==> config.mk <==
export PLATFORM = ihp-sg13g2
export DESIGN_NAME = stack_cpu_seq
export DESIGN_NICKNAME = d
export VERILOG_FILES = /design/src/rtl/stack_cpu_seq.sv
export SDC_FILE = /design/constraint.sdc
export NUM_CORES = 1
export LEC_CHECK = 0
export BUFFER_PORTS_ARGS = -buffer_cell sg13g2_buf_2
export CAP_MARGIN = 0
export CORE_UTILIZATION = 35
export DETAILED_ROUTE_END_ITERATION = 8
export MAX_ROUTING_LAYER = Metal4
export PLACE_DENSITY = 0.56
export SYNTH_ARGS = -nofsm -noshare
export SYNTH_HDL_FRONTEND = slang
export SYNTH_SLANG_ARGS = --single-unit
==> constraint.sdc <==
create_clock -name clk -period 2.71 [get_ports clk]
set_input_delay 0.4065 -clock clk [delete_from_list [all_inputs] [get_ports clk]]
set_output_delay 0.4065 -clock clk [all_outputs]
set_load 0.05 [all_outputs]
==> src/rtl/stack_cpu_seq.sv <==
// stack_cpu_seq: round-robin multi-context control sequencer between IFIDC and EXEC.
// Each context owns a PC and a running flag. Contexts get one instruction per turn.
// A watchdog bounds the time spent waiting on EXEC, and a saturating counter tracks
// retired instructions.
// Optional feature: define STACK_CPU_SEQ_STEP_EN to add a 'step' input. With it,
// SELECT holds until step=1 is seen, but the transition to IDLE never waits for step.
module stack_cpu_seq #(
   parameter int unsigned NUM_THREADS  = 2,
   parameter int unsigned TID_LEN      = $clog2(NUM_THREADS),
   parameter int unsigned PC_LEN       = 6,
   parameter int unsigned EXEC_TIMEOUT = 64,
   parameter int unsigned CNT_LEN      = 16
) (
   input  logic                   clk,
   input  logic                   rst,
   input  logic                   go,
   input  logic                   exec_fin_sig,
   input  logic                   exec_halt,
   input  logic [PC_LEN-1:0]      exec_pc,
`ifdef STACK_CPU_SEQ_STEP_EN
   input  logic                   step,
`endif
   output logic                   ifidc_en,
   output logic                   exec_en,
   output logic [PC_LEN-1:0]      pc_out,
   output logic [TID_LEN-1:0]     thread_id,
   output logic [NUM_THREADS-1:0] thread_active,
   output logic                   busy,
   output logic                   err_timeout,
   output logic [CNT_LEN-1:0]     inst_count
);

   localparam int unsigned WD_LEN = $clog2(EXEC_TIMEOUT + 1);

   typedef enum logic [2:0] {
      S_IDLE   = 3'd0,
      S_FETCH  = 3'd1,
      S_EXEC   = 3'd2,
      S_WAIT   = 3'd3,
      S_SELECT = 3'd4
   } state_t;

   state_t                 r_state, w_state_nxt;
   logic [PC_LEN-1:0]      r_pc     [NUM_THREADS];
   logic [PC_LEN-1:0]      w_pc_nxt [NUM_THREADS];
   logic [TID_LEN-1:0]     r_tid, w_tid_nxt;
   logic [NUM_THREADS-1:0] r_active, w_active_nxt;
   logic [CNT_LEN-1:0]     r_cnt, w_cnt_nxt;
   logic [WD_LEN-1:0]      r_wdog, w_wdog_nxt;
   logic                   r_err, w_err_nxt;
   logic                   w_step;
   logic                   w_found;
   logic [TID_LEN-1:0]     w_sel;

`ifdef STACK_CPU_SEQ_STEP_EN
   assign w_step = step;
`else
   assign w_step = 1'b1;
`endif

   // Round-robin search for the next active context, starting after the current one
   always_comb begin
      int unsigned idx;
      idx     = 0;
      w_found = 1'b0;
      w_sel   = r_tid;
      for (int unsigned k = 1; k <= NUM_THREADS; k++) begin
         idx = (32'(r_tid) + k) % NUM_THREADS;
         if (!w_found && r_active[TID_LEN'(idx)]) begin
            w_found = 1'b1;
            w_sel   = TID_LEN'(idx);
         end
      end
   end

   // Next-state and datapath update logic
   always_comb begin
      w_state_nxt  = r_state;
      w_pc_nxt     = r_pc;
      w_tid_nxt    = r_tid;
      w_active_nxt = r_active;
      w_cnt_nxt    = r_cnt;
      w_wdog_nxt   = r_wdog;
      w_err_nxt    = r_err;
      case (r_state)
         S_IDLE: begin
            if (go) begin
               w_active_nxt = '1;
               for (int i = 0; i < NUM_THREADS; i++) w_pc_nxt[i] = '0;
               w_tid_nxt    = '0;
               w_err_nxt    = 1'b0;
               w_wdog_nxt   = '0;
               w_state_nxt  = S_FETCH;
            end
         end
         S_FETCH: w_state_nxt = S_EXEC;
         S_EXEC: begin
            w_wdog_nxt  = '0;
            w_state_nxt = S_WAIT;
         end
         S_WAIT: begin
            if (exec_fin_sig) begin
               w_pc_nxt[r_tid] = exec_pc;
               if (exec_halt) w_active_nxt[r_tid] = 1'b0;
               if (r_cnt != '1) w_cnt_nxt = r_cnt + CNT_LEN'(1);
               w_state_nxt = S_SELECT;
            end else if (r_wdog == WD_LEN'(EXEC_TIMEOUT - 1)) begin
               w_err_nxt           = 1'b1;
               w_active_nxt[r_tid] = 1'b0;
               w_state_nxt         = S_SELECT;
            end else begin
               w_wdog_nxt = r_wdog + WD_LEN'(1);
            end
         end
         S_SELECT: begin
            if (!w_found) begin
               w_state_nxt = S_IDLE;
            end else if (w_step) begin
               w_tid_nxt   = w_sel;
               w_state_nxt = S_FETCH;
            end
         end
         default: w_state_nxt = S_IDLE;
      endcase
   end

   // State and context registers, asynchronously cleared
   always_ff @(posedge clk or posedge rst) begin
      if (rst) begin
         r_state <= S_IDLE;
         for (int i = 0; i < NUM_THREADS; i++) r_pc[i] <= '0;
         r_tid    <= '0;
         r_active <= '0;
         r_cnt    <= '0;
         r_wdog   <= '0;
         r_err    <= 1'b0;
      end else begin
         r_state  <= w_state_nxt;
         r_pc     <= w_pc_nxt;
         r_tid    <= w_tid_nxt;
         r_active <= w_active_nxt;
         r_cnt    <= w_cnt_nxt;
         r_wdog   <= w_wdog_nxt;
         r_err    <= w_err_nxt;
      end
   end

   // Outputs decoded from registered state only
   assign ifidc_en      = (r_state == S_FETCH);
   assign exec_en       = (r_state == S_EXEC);
   assign busy          = (r_state != S_IDLE);
   assign pc_out        = r_pc[r_tid];
   assign thread_id     = r_tid;
   assign thread_active = r_active;
   assign err_timeout   = r_err;
   assign inst_count    = r_cnt;

endmodule

Word level (Yosys, flattened, before mapping)
Cells that the tools add are included.

storage, ports and cells
  bits in latches = 0
  memories = 0
  output and inout port bits = 29
  RAM bits = 0
  input port bits = 11
  bits in registers = 42
  ROM bits = 0

cells by class
  mux-type cells = 39
  magnitude comparators = 6
  eq/ne operators = 15
  shift operators = 0
  divide/modulo/power cells = 0
  $mul = 0
  bitwise operators = 3
  reductions and logical operators = 16
  $add $sub $neg = 4

operator list
  kind                                                        number
  2-to-1 mux 12 bit                                           2
  2-to-1 mux 6 bit                                            4
  case mux 12 bit (2 select lines)                            1
  2-to-1 mux 7 bit                                            3
  case mux 7 bit (3 select lines)                             1
  adder 16 x 1 -> 16 bit, second input constant               1
  inequality test 16 bit, second input constant               1
  AND reduction 4 bit                                         4
  case mux 3 bit (5 select lines)                             1
  2-to-1 mux 1 bit                                            14
  bitwise mux 12 bit                                          1
  inequality test 2 bit, second input constant                6
  2-to-1 mux 3 bit                                            3
  inequality test 3 bit, second input constant                3
  2-to-1 mux 2 bit                                            4
  adder 7 x 1 -> 7 bit, second input constant                 1
  == test 7 x 6 -> 1 bit, second input constant               1
  demux 6 bit (select 1 bit)                                  1
  == test 3 x 2 -> 1 bit, second input constant               2
  less-than comparator 1 x 2 -> 1 bit, second input constant  3
  AND reduction 3 bit                                         2
  nonzero test 3 bit                                          2
  case mux 1 bit (2 select lines)                             2
  case mux 2 bit (2 select lines)                             1
  15 further kinds                                            19

Longest topological paths before layout
Gate-level depths: netlist of the first run.

  depth after elaboration = 9
  mapped depth = 6

Worst setup path before layout of the first run
OpenSTA, ideal clock, no wires.

  kind = register to output
  start = register r_tid (netlist: thread_id)
  end = output port pc_out[0]
  data required time = 2.304 ns
  path buffers = 2
  path slack = 1.278 ns
  stages on the path, launching flop included = 4
  data arrival time = 1.025 ns
  path through = dfrbpq_1 -> buf_1 -> buf_1 -> o21ai_1

on the way
  longest elaborated chain between the ends = 4

ends and longest elaborated chain
  what                                                  line  source
  from (decl)                                           46    logic [TID_LEN-1:0] r_tid, w_tid_nxt;
  from (signal assigned)                                140   r_tid <= w_tid_nxt;
  NOT 1 -> 2 bit (not written as such)                  152   assign pc_out = r_pc[r_tid];
  2-to-1 mux 6 bit (not written as such) (3 in series)  152
  to (decl)                                             25    output logic [PC_LEN-1:0] pc_out,

Every way passes these cells. The select of a mux whose other input is x is not followed.

Worst setup path after layout of the first run
  start = register r_state[1]
  end = register r_cnt[14] (netlist: inst_count[14])

on the way
  longest elaborated chain between the ends = 2

ends and longest elaborated chain
  what                           line  source
  from (decl)                    43    state_t r_state, w_state_nxt;
  from (signal assigned)         138   r_state <= w_state_nxt;
  == test 3 x 2 -> 1 bit         85    case (r_state)
  AND reduction 3 bit (no line)  -
  to (signal assigned)           142   r_cnt <= w_cnt_nxt;
  to (decl)                      48    logic [CNT_LEN-1:0] r_cnt, w_cnt_nxt;

Every way passes these cells.
A chain may end at the register's enable or synchronous reset.

==> flow_metrics.py, run 1 <==
metrics = {
    "outcome": {
        "status": "completed",
    },
    "critical_path": {
        "worstPathArrival_ns": 1.63,
        "cp-start-kind": "flip-flop",
        "r2r_start": "r_state[1]$_DFFE_PP0P_",
        "crit_type": "reg2reg",
        "worstPathMaxFanout": 8,
        "cp-startpoint": "r_state[1]$_DFFE_PP0P_",
        "cp-end-kind": "flip-flop",
        "cp.required_ns": 2.82,
    },
    "cts": {
        "clockBufferDepth": 2,
        "clk_pin_slew_ns": 0.04,
        "cts_made_buffers": 9,
        "post_cts_resized": 0,
        "cts.sinks": 42,
        "cts_setup_buffers": 0,
        "cts_tree": "done",
        "insertion_delay_ns": 0.23,
        "htree_levels": 3,
        "ctsHoldBuffers": 0,
        "cts-root-buf": "buf_4",
    },
    "yosys": {
        "seq_area_frac_synth": 0.532,
        "ys_ff_latch": 42,
        "yosysUniqueCellTypes": 30,
        "yosys_warnings": 1,
        "syn_area_sq_mm": 0.00387,
        "avgSynthCellArea_sq_um": 16.3,
        "syn-num-nets": 248,
        "netlist_instances": 237,
    },
    "drt": {
        "wl_per_cell_microns": 23.5,
        "drt_iter0_drc": 103,
        "drc": 0,
        "dr.pass1.iters": 4,
        "wirelength_microns": 6970,
        "antenna_left": 0,
        "viasPerCell": 5.96,
        "num_vias": 1771,
    },
    "timing": {
        "hold_viol": 0,
        "post-route-period-util": 0.558,
        "drv_fanout": 0,
        "setup_viol": 0,
        "period_needed_ns": 1.51,
        "fin_worst_skew_ns": 0.00601,
        "setup_tns_ns": 0,
        "setup_ws_ns": 1.20,
        "rsz0062_at_grt": "false",
        "max_slew_margin": 0.824,
        "worst_slew_pin_slew_ns": 0.442,
        "max_freq_mhz": 662,
        "maxSlewViolCount": 0,
    },
    "die": {
        "rows": 27,
        "dieArea_sq_mm": 0.0196,
        "die_x_microns": 140,
        "taps": 0,
        "die_h_microns": 140,
        "initial_core_util": 0.362,
        "core_region_area_sq_mm": 0.0107,
        "io_pins": 40,
    },
    "power_and_ir_drop": {
        "leakage_nw": 409,
        "total_power_w": 0.00205,
        "power-per-cell-area_mw_per_mm2": 466,
        "peakVddDrop_v": 0.00459,
    },
    "place": {
        "port_buffers": 39,
        "gp_congestion": 0.622,
        "dpl.cell_count": 282,
        "post-place-ws_ns": 1.11,
        "dp_hpwl_microns": 5290,
    },
    "global_route": {
        "grt_max_degree": 9,
        "grt_overflow": 0,
        "grt.total_usage": 0.0725,
        "first_global_vias": 1861,
        "antenna_found_initial": 0,
        "grt_pass1_wl_microns": 11500,
    },
    "final_layout": {
        "antenna_cells": 0,
        "syn2layout_area_growth_pct": 13.7,
        "fin_cells": 297,
        "final_nets": 304,
        "drive_above_1_share": 0.175,
    },
    "hold_path": {
        "hold_class": "reg2reg",
        "hp-start": "inst_count[10]$_DFFE_PP0P_",
    },
    "run": {
        "max_cap_violations": 0,
    },
}
-- placed cells by master (no fill, tap or decap), types with 6 or more instances in the layout --
cell type,instances
nand4_1,6
nand2_1,22
nand3_1,10
inv_1,32
a21oi_1,13
dfrbpq_1,42
buf_4,9
nor2_1,15
nor4_1,6
a21o_1,8
a22oi_1,9
buf_2,39
buf_1,13
and2_1,11
o21ai_1,23
nor3_1,8
-- Yosys cell counts (all sizes together) --
cell,number,area [sq um]
mux2,3,54.4
xnor2,2,29.0
and2,11,99.8
a21o,8,102
nand3,10,90.7
nand4,6,65.3
nand2,22,160
nand3b,2,25.4
or4,1,14.5
and3,3,38.1
dfrbpq,42,2060
a22oi,9,97.6
nor2b,4,36.3
and4,1,14.5
xor2,4,58.1
or3,2,25.4
a21oi,13,118
nand2b,4,41.7
nor2,15,109
o21ai,23,209
nor4,7,87.1
inv,26,142
or2,4,39.9
nor3,8,72.6
buf,7,81.6
-- critical path: stages (launching register included) --
cell	delay, ns
dfrbpq_1	0.20
buf_1	0.16
nand3_1	0.29
nor4_2	0.19
buf_1	0.20
nand4_1	0.20
mux2_1	0.17
-- worst paths after layout --
| check | end | slack (ns) | depth (start not counted) |
|---|---|---|---|
| max in group asynchronous | inst_count[1]$_DFFE_PP0P_ | 1.61 | 5 |
| min in group asynchronous | r_pc[2]$_DFFE_PP0P_ | 0.46 | 2 |
| worst min-delay path | inst_count[10]$_DFFE_PP0P_ | 0.29 | 1 |
| worst max register to register | inst_count[14]$_DFFE_PP0P_ | 1.20 | 6 |
| worst max-delay path | inst_count[14]$_DFFE_PP0P_ | 1.20 | 6 |
| worst min register to register | inst_count[10]$_DFFE_PP0P_ | 0.29 | 1 |
-- sequential cells by signal (all words and copies together), names as in the netlist --
signal and flops:
thread_id 1, r_pc 12, thread_active 2, inst_count 16, r_state 3, err_timeout 1
r_wdog 7
-- routing by layer --
| layer | global-route usage | share of wire | vias up | routed length, microns |
|---|---|---|---|---|
| Metal5 | - | 0 | - | 0 |
| Metal1 | - | - | 961 | - |
| Metal3 | 0.0802 | 0.44 | 20 | 3080 |
| Metal4 | 0 | 0.012 | 0 | 86 |
| Metal2 | 0.135 | 0.55 | 790 | 3800 |
-- cell type report --
type | count | area, sq um
fillers | 673 | 6280
flip-flops and latches | 42 | 2060
multi-input cells | 162 | 1590
repair buffers | 52 | 448
inverters | 26 | 142
clock buffers | 9 | 131
clock inverters | 6 | 32.7
-- cell families (layout without fill, tap and decap cells) --
group / after synthesis / after routing / share of synthesized area
XOR/XNOR: 6 / 6 / 0.0225
flip-flops: 42 / 42 / 0.532
buffers and inverters: 33 / 93 / 0.0577
AND/OR/NAND/NOR: 100 / 100 / 0.238
AO/OA/AOI/OAI: 53 / 53 / 0.136
multiplexers: 3 / 3 / 0.0141
-- stage by stage --
stage          utilization  instance area (sq um)  hold WS [ns]
2_1_floorplan            -                   3870         0.267
3_3_place_gp         0.397                   4230         0.275
3_5_place_dp         0.397                   4230         0.279
4_1_cts              0.412                   4400         0.294
5_1_grt              0.412                   4400         0.312
6_report             0.412                   4400         0.291
-- report_power, final --
| part | switching (W) | total (W) | internal, W |
|---|---|---|---|
| Sequential | 0.0000760 | 0.00113 | 0.00106 |
| Clock | 0.000145 | 0.000274 | 0.000129 |
| Combinational | 0.000447 | 0.000644 | 0.000197 |
Power figures use the tool's default switching activity.
==> run 2: changes to the inputs <==
==> constraint.sdc (replaced) <==
create_clock -name clk -period 1.4 [get_ports clk]
set_input_delay 0.21 -clock clk [delete_from_list [all_inputs] [get_ports clk]]
set_output_delay 0.21 -clock clk [all_outputs]
set_load 0.05 [all_outputs]
==> flow_metrics.py, run 2 (synthesized netlist as in run 1, its figures left out) <==
metrics = {
    "outcome": {
        "status": "completed",
    },
    "cts": {
        "insertion_delay_ns": 0.23,
        "clockBufferDepth": 2,
        "cts_tree": "done",
        "htree_levels": 3,
        "ctsHoldBuffers": 0,
        "clk_pin_slew_ns": 0.04,
        "post_cts_resized": 0,
        "cts-root-buf": "buf_4",
        "cts_made_buffers": 9,
        "cts.sinks": 42,
        "cts_setup_buffers": 0,
    },
    "final_layout": {
        "largest_register_ffs": 16,
        "syn2layout_area_growth_pct": 16.1,
        "most-common-layout-cells": "43 x buf_2, 42 x dfrbpq_1, 32 x inv_1",
        "drive_above_1_share": 0.189,
        "fillCellCount": 687,
        "postLayoutCellArea_sq_mm": 0.00449,
        "final_common_cell": "buf_2",
        "antenna_cells": 0,
        "final_nets": 314,
    },
    "drt": {
        "viasPerCell": 5.94,
        "drt_iter0_drc": 98,
        "dr.pass1.iters": 4,
        "num_vias": 1823,
        "wirelength_microns": 7380,
        "drc": 0,
        "antenna_left": 0,
        "wl_per_cell_microns": 24.1,
    },
    "run": {
        "max_cap_violations": 0,
    },
    "place": {
        "placed_area_sq_mm": 0.00432,
        "gp_congestion": 0.620,
        "dp_hpwl_microns": 5650,
        "port_buffers": 39,
    },
    "timing": {
        "setup_tns_ns": 0,
        "fin_worst_skew_ns": 0.00616,
        "max_freq_mhz": 808,
        "rsz0062_at_grt": "false",
        "period_needed_ns": 1.24,
        "drv_fanout": 0,
        "worst_slew_pin_slew_ns": 0.376,
        "post-route-period-util": 0.885,
        "max_slew_margin": 0.850,
        "hold_viol": 0,
        "maxSlewViolCount": 0,
        "setup_viol": 0,
    },
    "power_and_ir_drop": {
        "power-per-cell-area_mw_per_mm2": 896,
        "leakage_nw": 399,
        "total_power_w": 0.00403,
        "peakVddDrop_v": 0.00525,
    },
    "die": {
        "initial_core_util": 0.362,
        "dieArea_sq_mm": 0.0196,
        "rows": 27,
        "die_h_microns": 140,
        "core_region_area_sq_mm": 0.0107,
        "taps": 0,
        "die_x_microns": 140,
        "io_pins": 40,
    },
    "critical_path": {
        "cp-start-kind": "flip-flop",
        "cp-end-kind": "output port",
        "worstPathMaxFanout": 8,
        "cp.required_ns": 1.19,
        "crit_type": "reg2out",
        "worstPathArrival_ns": 1.03,
    },
    "global_route": {
        "grt_pass1_wl_microns": 11900,
        "antenna_found_initial": 0,
        "grt_max_degree": 9,
        "grt_overflow": 0,
        "first_global_vias": 1947,
        "grt.total_usage": 0.0758,
    },
    "hold_path": {
        "hold_class": "in2reg",
    },
}
-- run 2: cell types whose count changed in the layout (fill, tap and decap cells not counted) --
cell,previous run,this run
buf_4,9,10
nor3_2,0,1
nor3_1,8,7
buf_1,13,18
buf_2,39,43
-- run 2: routing by layer --
metal   vias to the layer above  routed length (microns)  share of wire  GRT usage
Metal5                        -                        0              0          -
Metal4                        0                       30         0.0041          0
Metal3                       11                     3390           0.46     0.0874
Metal2                      826                     3960           0.54      0.136
Metal1                      986                        -              -          -
-- run 2: where the power goes --
group / total (W) / switching (W) / internal [W]
sequential: 0.00221 / 0.000163 / 0.00205
combinational: 0.00128 / 0.000876 / 0.000405
clock: 0.000535 / 0.000286 / 0.000249
-- run 2: final cells by class --
type                            instances  area [sq um]  share of cell area
Clock buffer                            9           131              0.0291
Clock inverter                          6          32.7             0.00727
Inverter                               26           142              0.0315
Multi-Input combinational cell        162          1590               0.355
Sequential cell                        42          2060               0.458
Timing Repair Buffer                   62           535               0.119
-- run 2: final timing paths --
kind	from	to	slack, ns	cells after the start
max	r_state[2]$_DFFE_PP0P_	exec_en	0.16	4
min	exec_pc[4]	r_pc[10]$_DFFE_PP0P_	0.14	3
max reg2reg	r_state[0]$_DFFE_PP0P_	inst_count[14]$_DFFE_PP0P_	0.19	4
min reg2reg	inst_count[10]$_DFFE_PP0P_	inst_count[10]$_DFFE_PP0P_	0.29	1
max in group asynchronous	rst	r_pc[10]$_DFFE_PP0P_	0.74	4
min in group asynchronous	rst	inst_count[13]$_DFFE_PP0P_	0.31	2
-- run 2: metrics by stage --
| stage | std cells | hold WS (ns) | worst slack [ns] | utilization |
|---|---|---|---|---|
| finish | 307 | 0.145 | 0.162 | 0.421 |
| global route | 307 | 0.126 | 0.0498 | 0.421 |
| CTS | 307 | 0.134 | 0.0787 | 0.420 |
| detailed placement | 292 | 0.285 | 0.171 | 0.405 |
| global placement | 292 | 0.285 | 0.182 | 0.405 |
| floorplan | 237 | 0.267 | 0.138 | - |
-- run 2: worst max-delay path, stage by stage (launching register included) --
cell and delay (ns):
dfrbpq_1 0.23, buf_2 0.15, inv_1 0.12, and3_1 0.16
buf_2 0.15
==> run 3: changes to the inputs <==
--- a/config.mk
+++ b/config.mk
@@ -7,10 +7,10 @@
 export LEC_CHECK = 0
 export BUFFER_PORTS_ARGS = -buffer_cell sg13g2_buf_2
 export CAP_MARGIN = 0
-export CORE_UTILIZATION = 35
+export CORE_UTILIZATION = 56
 export DETAILED_ROUTE_END_ITERATION = 8
 export MAX_ROUTING_LAYER = Metal4
-export PLACE_DENSITY = 0.56
+export PLACE_DENSITY = 0.82
 export SYNTH_ARGS = -nofsm -noshare
 export SYNTH_HDL_FRONTEND = slang
 export SYNTH_SLANG_ARGS = --single-unit
==> flow_metrics.py, run 3 (synthesized netlist as in run 1, its figures left out) <==
metrics = {
    "outcome": {
        "status": "completed",
    },
    "cts": {
        "ctsHoldBuffers": 0,
        "clk_pin_slew_ns": 0.05,
        "cts_setup_buffers": 0,
        "clockBufferDepth": 2,
        "cts.sinks": 42,
        "insertion_delay_ns": 0.23,
        "htree_levels": 3,
        "cts_made_buffers": 9,
        "cts_tree": "done",
        "cts-root-buf": "buf_4",
        "post_cts_resized": 0,
    },
    "place": {
        "gp_congestion": 0.599,
        "port_buffers": 39,
        "dp_hpwl_microns": 5420,
    },
    "power_and_ir_drop": {
        "power-per-cell-area_mw_per_mm2": 899,
        "peakVddDrop_v": 0.00613,
        "leakage_nw": 153,
        "total_power_w": 0.00401,
    },
    "critical_path": {
        "crit_type": "reg2out",
        "worstPathMaxFanout": 8,
        "path_cells": "buf_1 -> nor3_1 -> inv_1 -> buf_2",
        "worstPathArrival_ns": 1.06,
        "cp.required_ns": 1.19,
        "slowest_delay_ns": 0.25,
        "slowest_stage": "dfrbpq_1",
        "cp-start-kind": "flip-flop",
        "cp-end-kind": "output port",
    },
    "timing": {
        "maxSlewViolCount": 0,
        "max_slew_margin": 0.853,
        "post-route-period-util": 0.908,
        "fin_worst_skew_ns": 0.00679,
        "setup_viol": 0,
        "max_freq_mhz": 787,
        "hold_viol": 0,
        "worst_slew_pin_slew_ns": 0.370,
        "period_needed_ns": 1.27,
        "setup_tns_ns": 0,
        "drv_fanout": 0,
        "rsz0062_at_grt": "false",
    },
    "die": {
        "die_x_microns": 118,
        "io_pins": 40,
        "initial_core_util": 0.590,
        "core_region_area_sq_mm": 0.00655,
        "die_h_microns": 118,
        "taps": 0,
        "rows": 21,
        "dieArea_sq_mm": 0.0140,
    },
    "global_route": {
        "grt_overflow": 0,
        "antenna_found_initial": 0,
        "grt_pass1_wl_microns": 11600,
        "grt.total_usage": 0.103,
        "first_global_vias": 1929,
        "grt_max_degree": 9,
    },
    "hold_path": {
        "hold_class": "in2reg",
    },
    "final_layout": {
        "largest_register_ffs": 16,
        "seq_area_sq_mm": 0.00206,
        "syn2layout_area_growth_pct": 15.3,
        "most-common-layout-cells": "42 x dfrbpq_1, 42 x buf_2, 32 x inv_1",
        "antenna_cells": 0,
        "multiInputGateArea_sq_mm": 0.00159,
        "drive_above_1_share": 0.180,
        "fillCellCount": 315,
        "final_nets": 312,
    },
    "drt": {
        "viasPerCell": 6.10,
        "dr.pass1.iters": 5,
        "wl_per_cell_microns": 23.2,
        "antenna_left": 0,
        "num_vias": 1861,
        "drt_iter0_drc": 94,
        "drc": 0,
        "route.metal4.wl_microns": 83,
        "wirelength_microns": 7090,
        "drt-metal2-wl_microns": 4000,
        "wl_metal3_microns": 3000,
    },
    "run": {
        "max_cap_violations": 0,
    },
}
==> run 3: cell count changes in the layout (fill, tap and decap cells not counted) <==
cell	before	now
nor3_2	1	0
buf_2	43	42
nor3_1	7	8
buf_4	10	9
==> run 3: path summary, 6_finish.rpt <==
kind | startpoint | to | slack (ns) | depth (start not counted)
worst max-delay path | r_state[2]$_DFFE_PP0P_ | busy | 0.13 | 4
worst min-delay path | exec_pc[0] | r_pc[6]$_DFFE_PP0P_ | 0.15 | 3
worst max register to register | inst_count[0]$_DFFE_PP0P_ | inst_count[15]$_DFFE_PP0P_ | 0.18 | 4
worst min register to register | err_timeout$_DFFE_PP0P_ | err_timeout$_DFFE_PP0P_ | 0.29 | 2
max in group asynchronous | rst | r_pc[3]$_DFFE_PP0P_ | 0.72 | 4
min in group asynchronous | rst | inst_count[1]$_DFFE_PP0P_ | 0.30 | 2
==> run 3: power breakdown <==
part | switching, W | internal [W]
Clock | 0.000288 | 0.000249
Combinational | 0.000868 | 0.000392
Sequential | 0.000165 | 0.00205
==> run 3: layout make-up <==
type / count / share of cell area
Clock buffer: 9 / 0.0293
Clock inverter: 6 / 0.00732
Inverter: 26 / 0.0317
Multi-Input combinational cell: 162 / 0.356
Sequential cell: 42 / 0.461
Timing Repair Buffer: 60 / 0.115
==> run 3: worst max-delay path, delay by kind of cell, from the launching register on <==
family	cells	cell delay, ns
buffers and inverters	3	0.35
flip-flops	1	0.25
AND/OR/NAND/NOR	1	0.22
==> run 3: metrics by stage <==
stage	instance area [sq um]	setup slack (ns)	hold slack, ns	utilization	cells
CTS	4460	0.133	0.139	0.681	305
global placement	4300	0.167	0.271	0.656	290
finish	4460	0.129	0.146	0.681	305
floorplan	3870	0.138	0.267	-	237
global route	4460	0.0388	0.132	0.681	305
detailed placement	4300	0.169	0.277	0.656	290
==> run 3: metal layers <==
| layer | GRT usage | part of all wire | vias to the layer above |
|---|---|---|---|
| Metal3 | 0.107 | 0.42 | 34 |
| Metal2 | 0.202 | 0.56 | 848 |
| Metal4 | 0 | 0.012 | 0 |
| Metal1 | - | - | 979 |
| Metal5 | - | 0 | - |
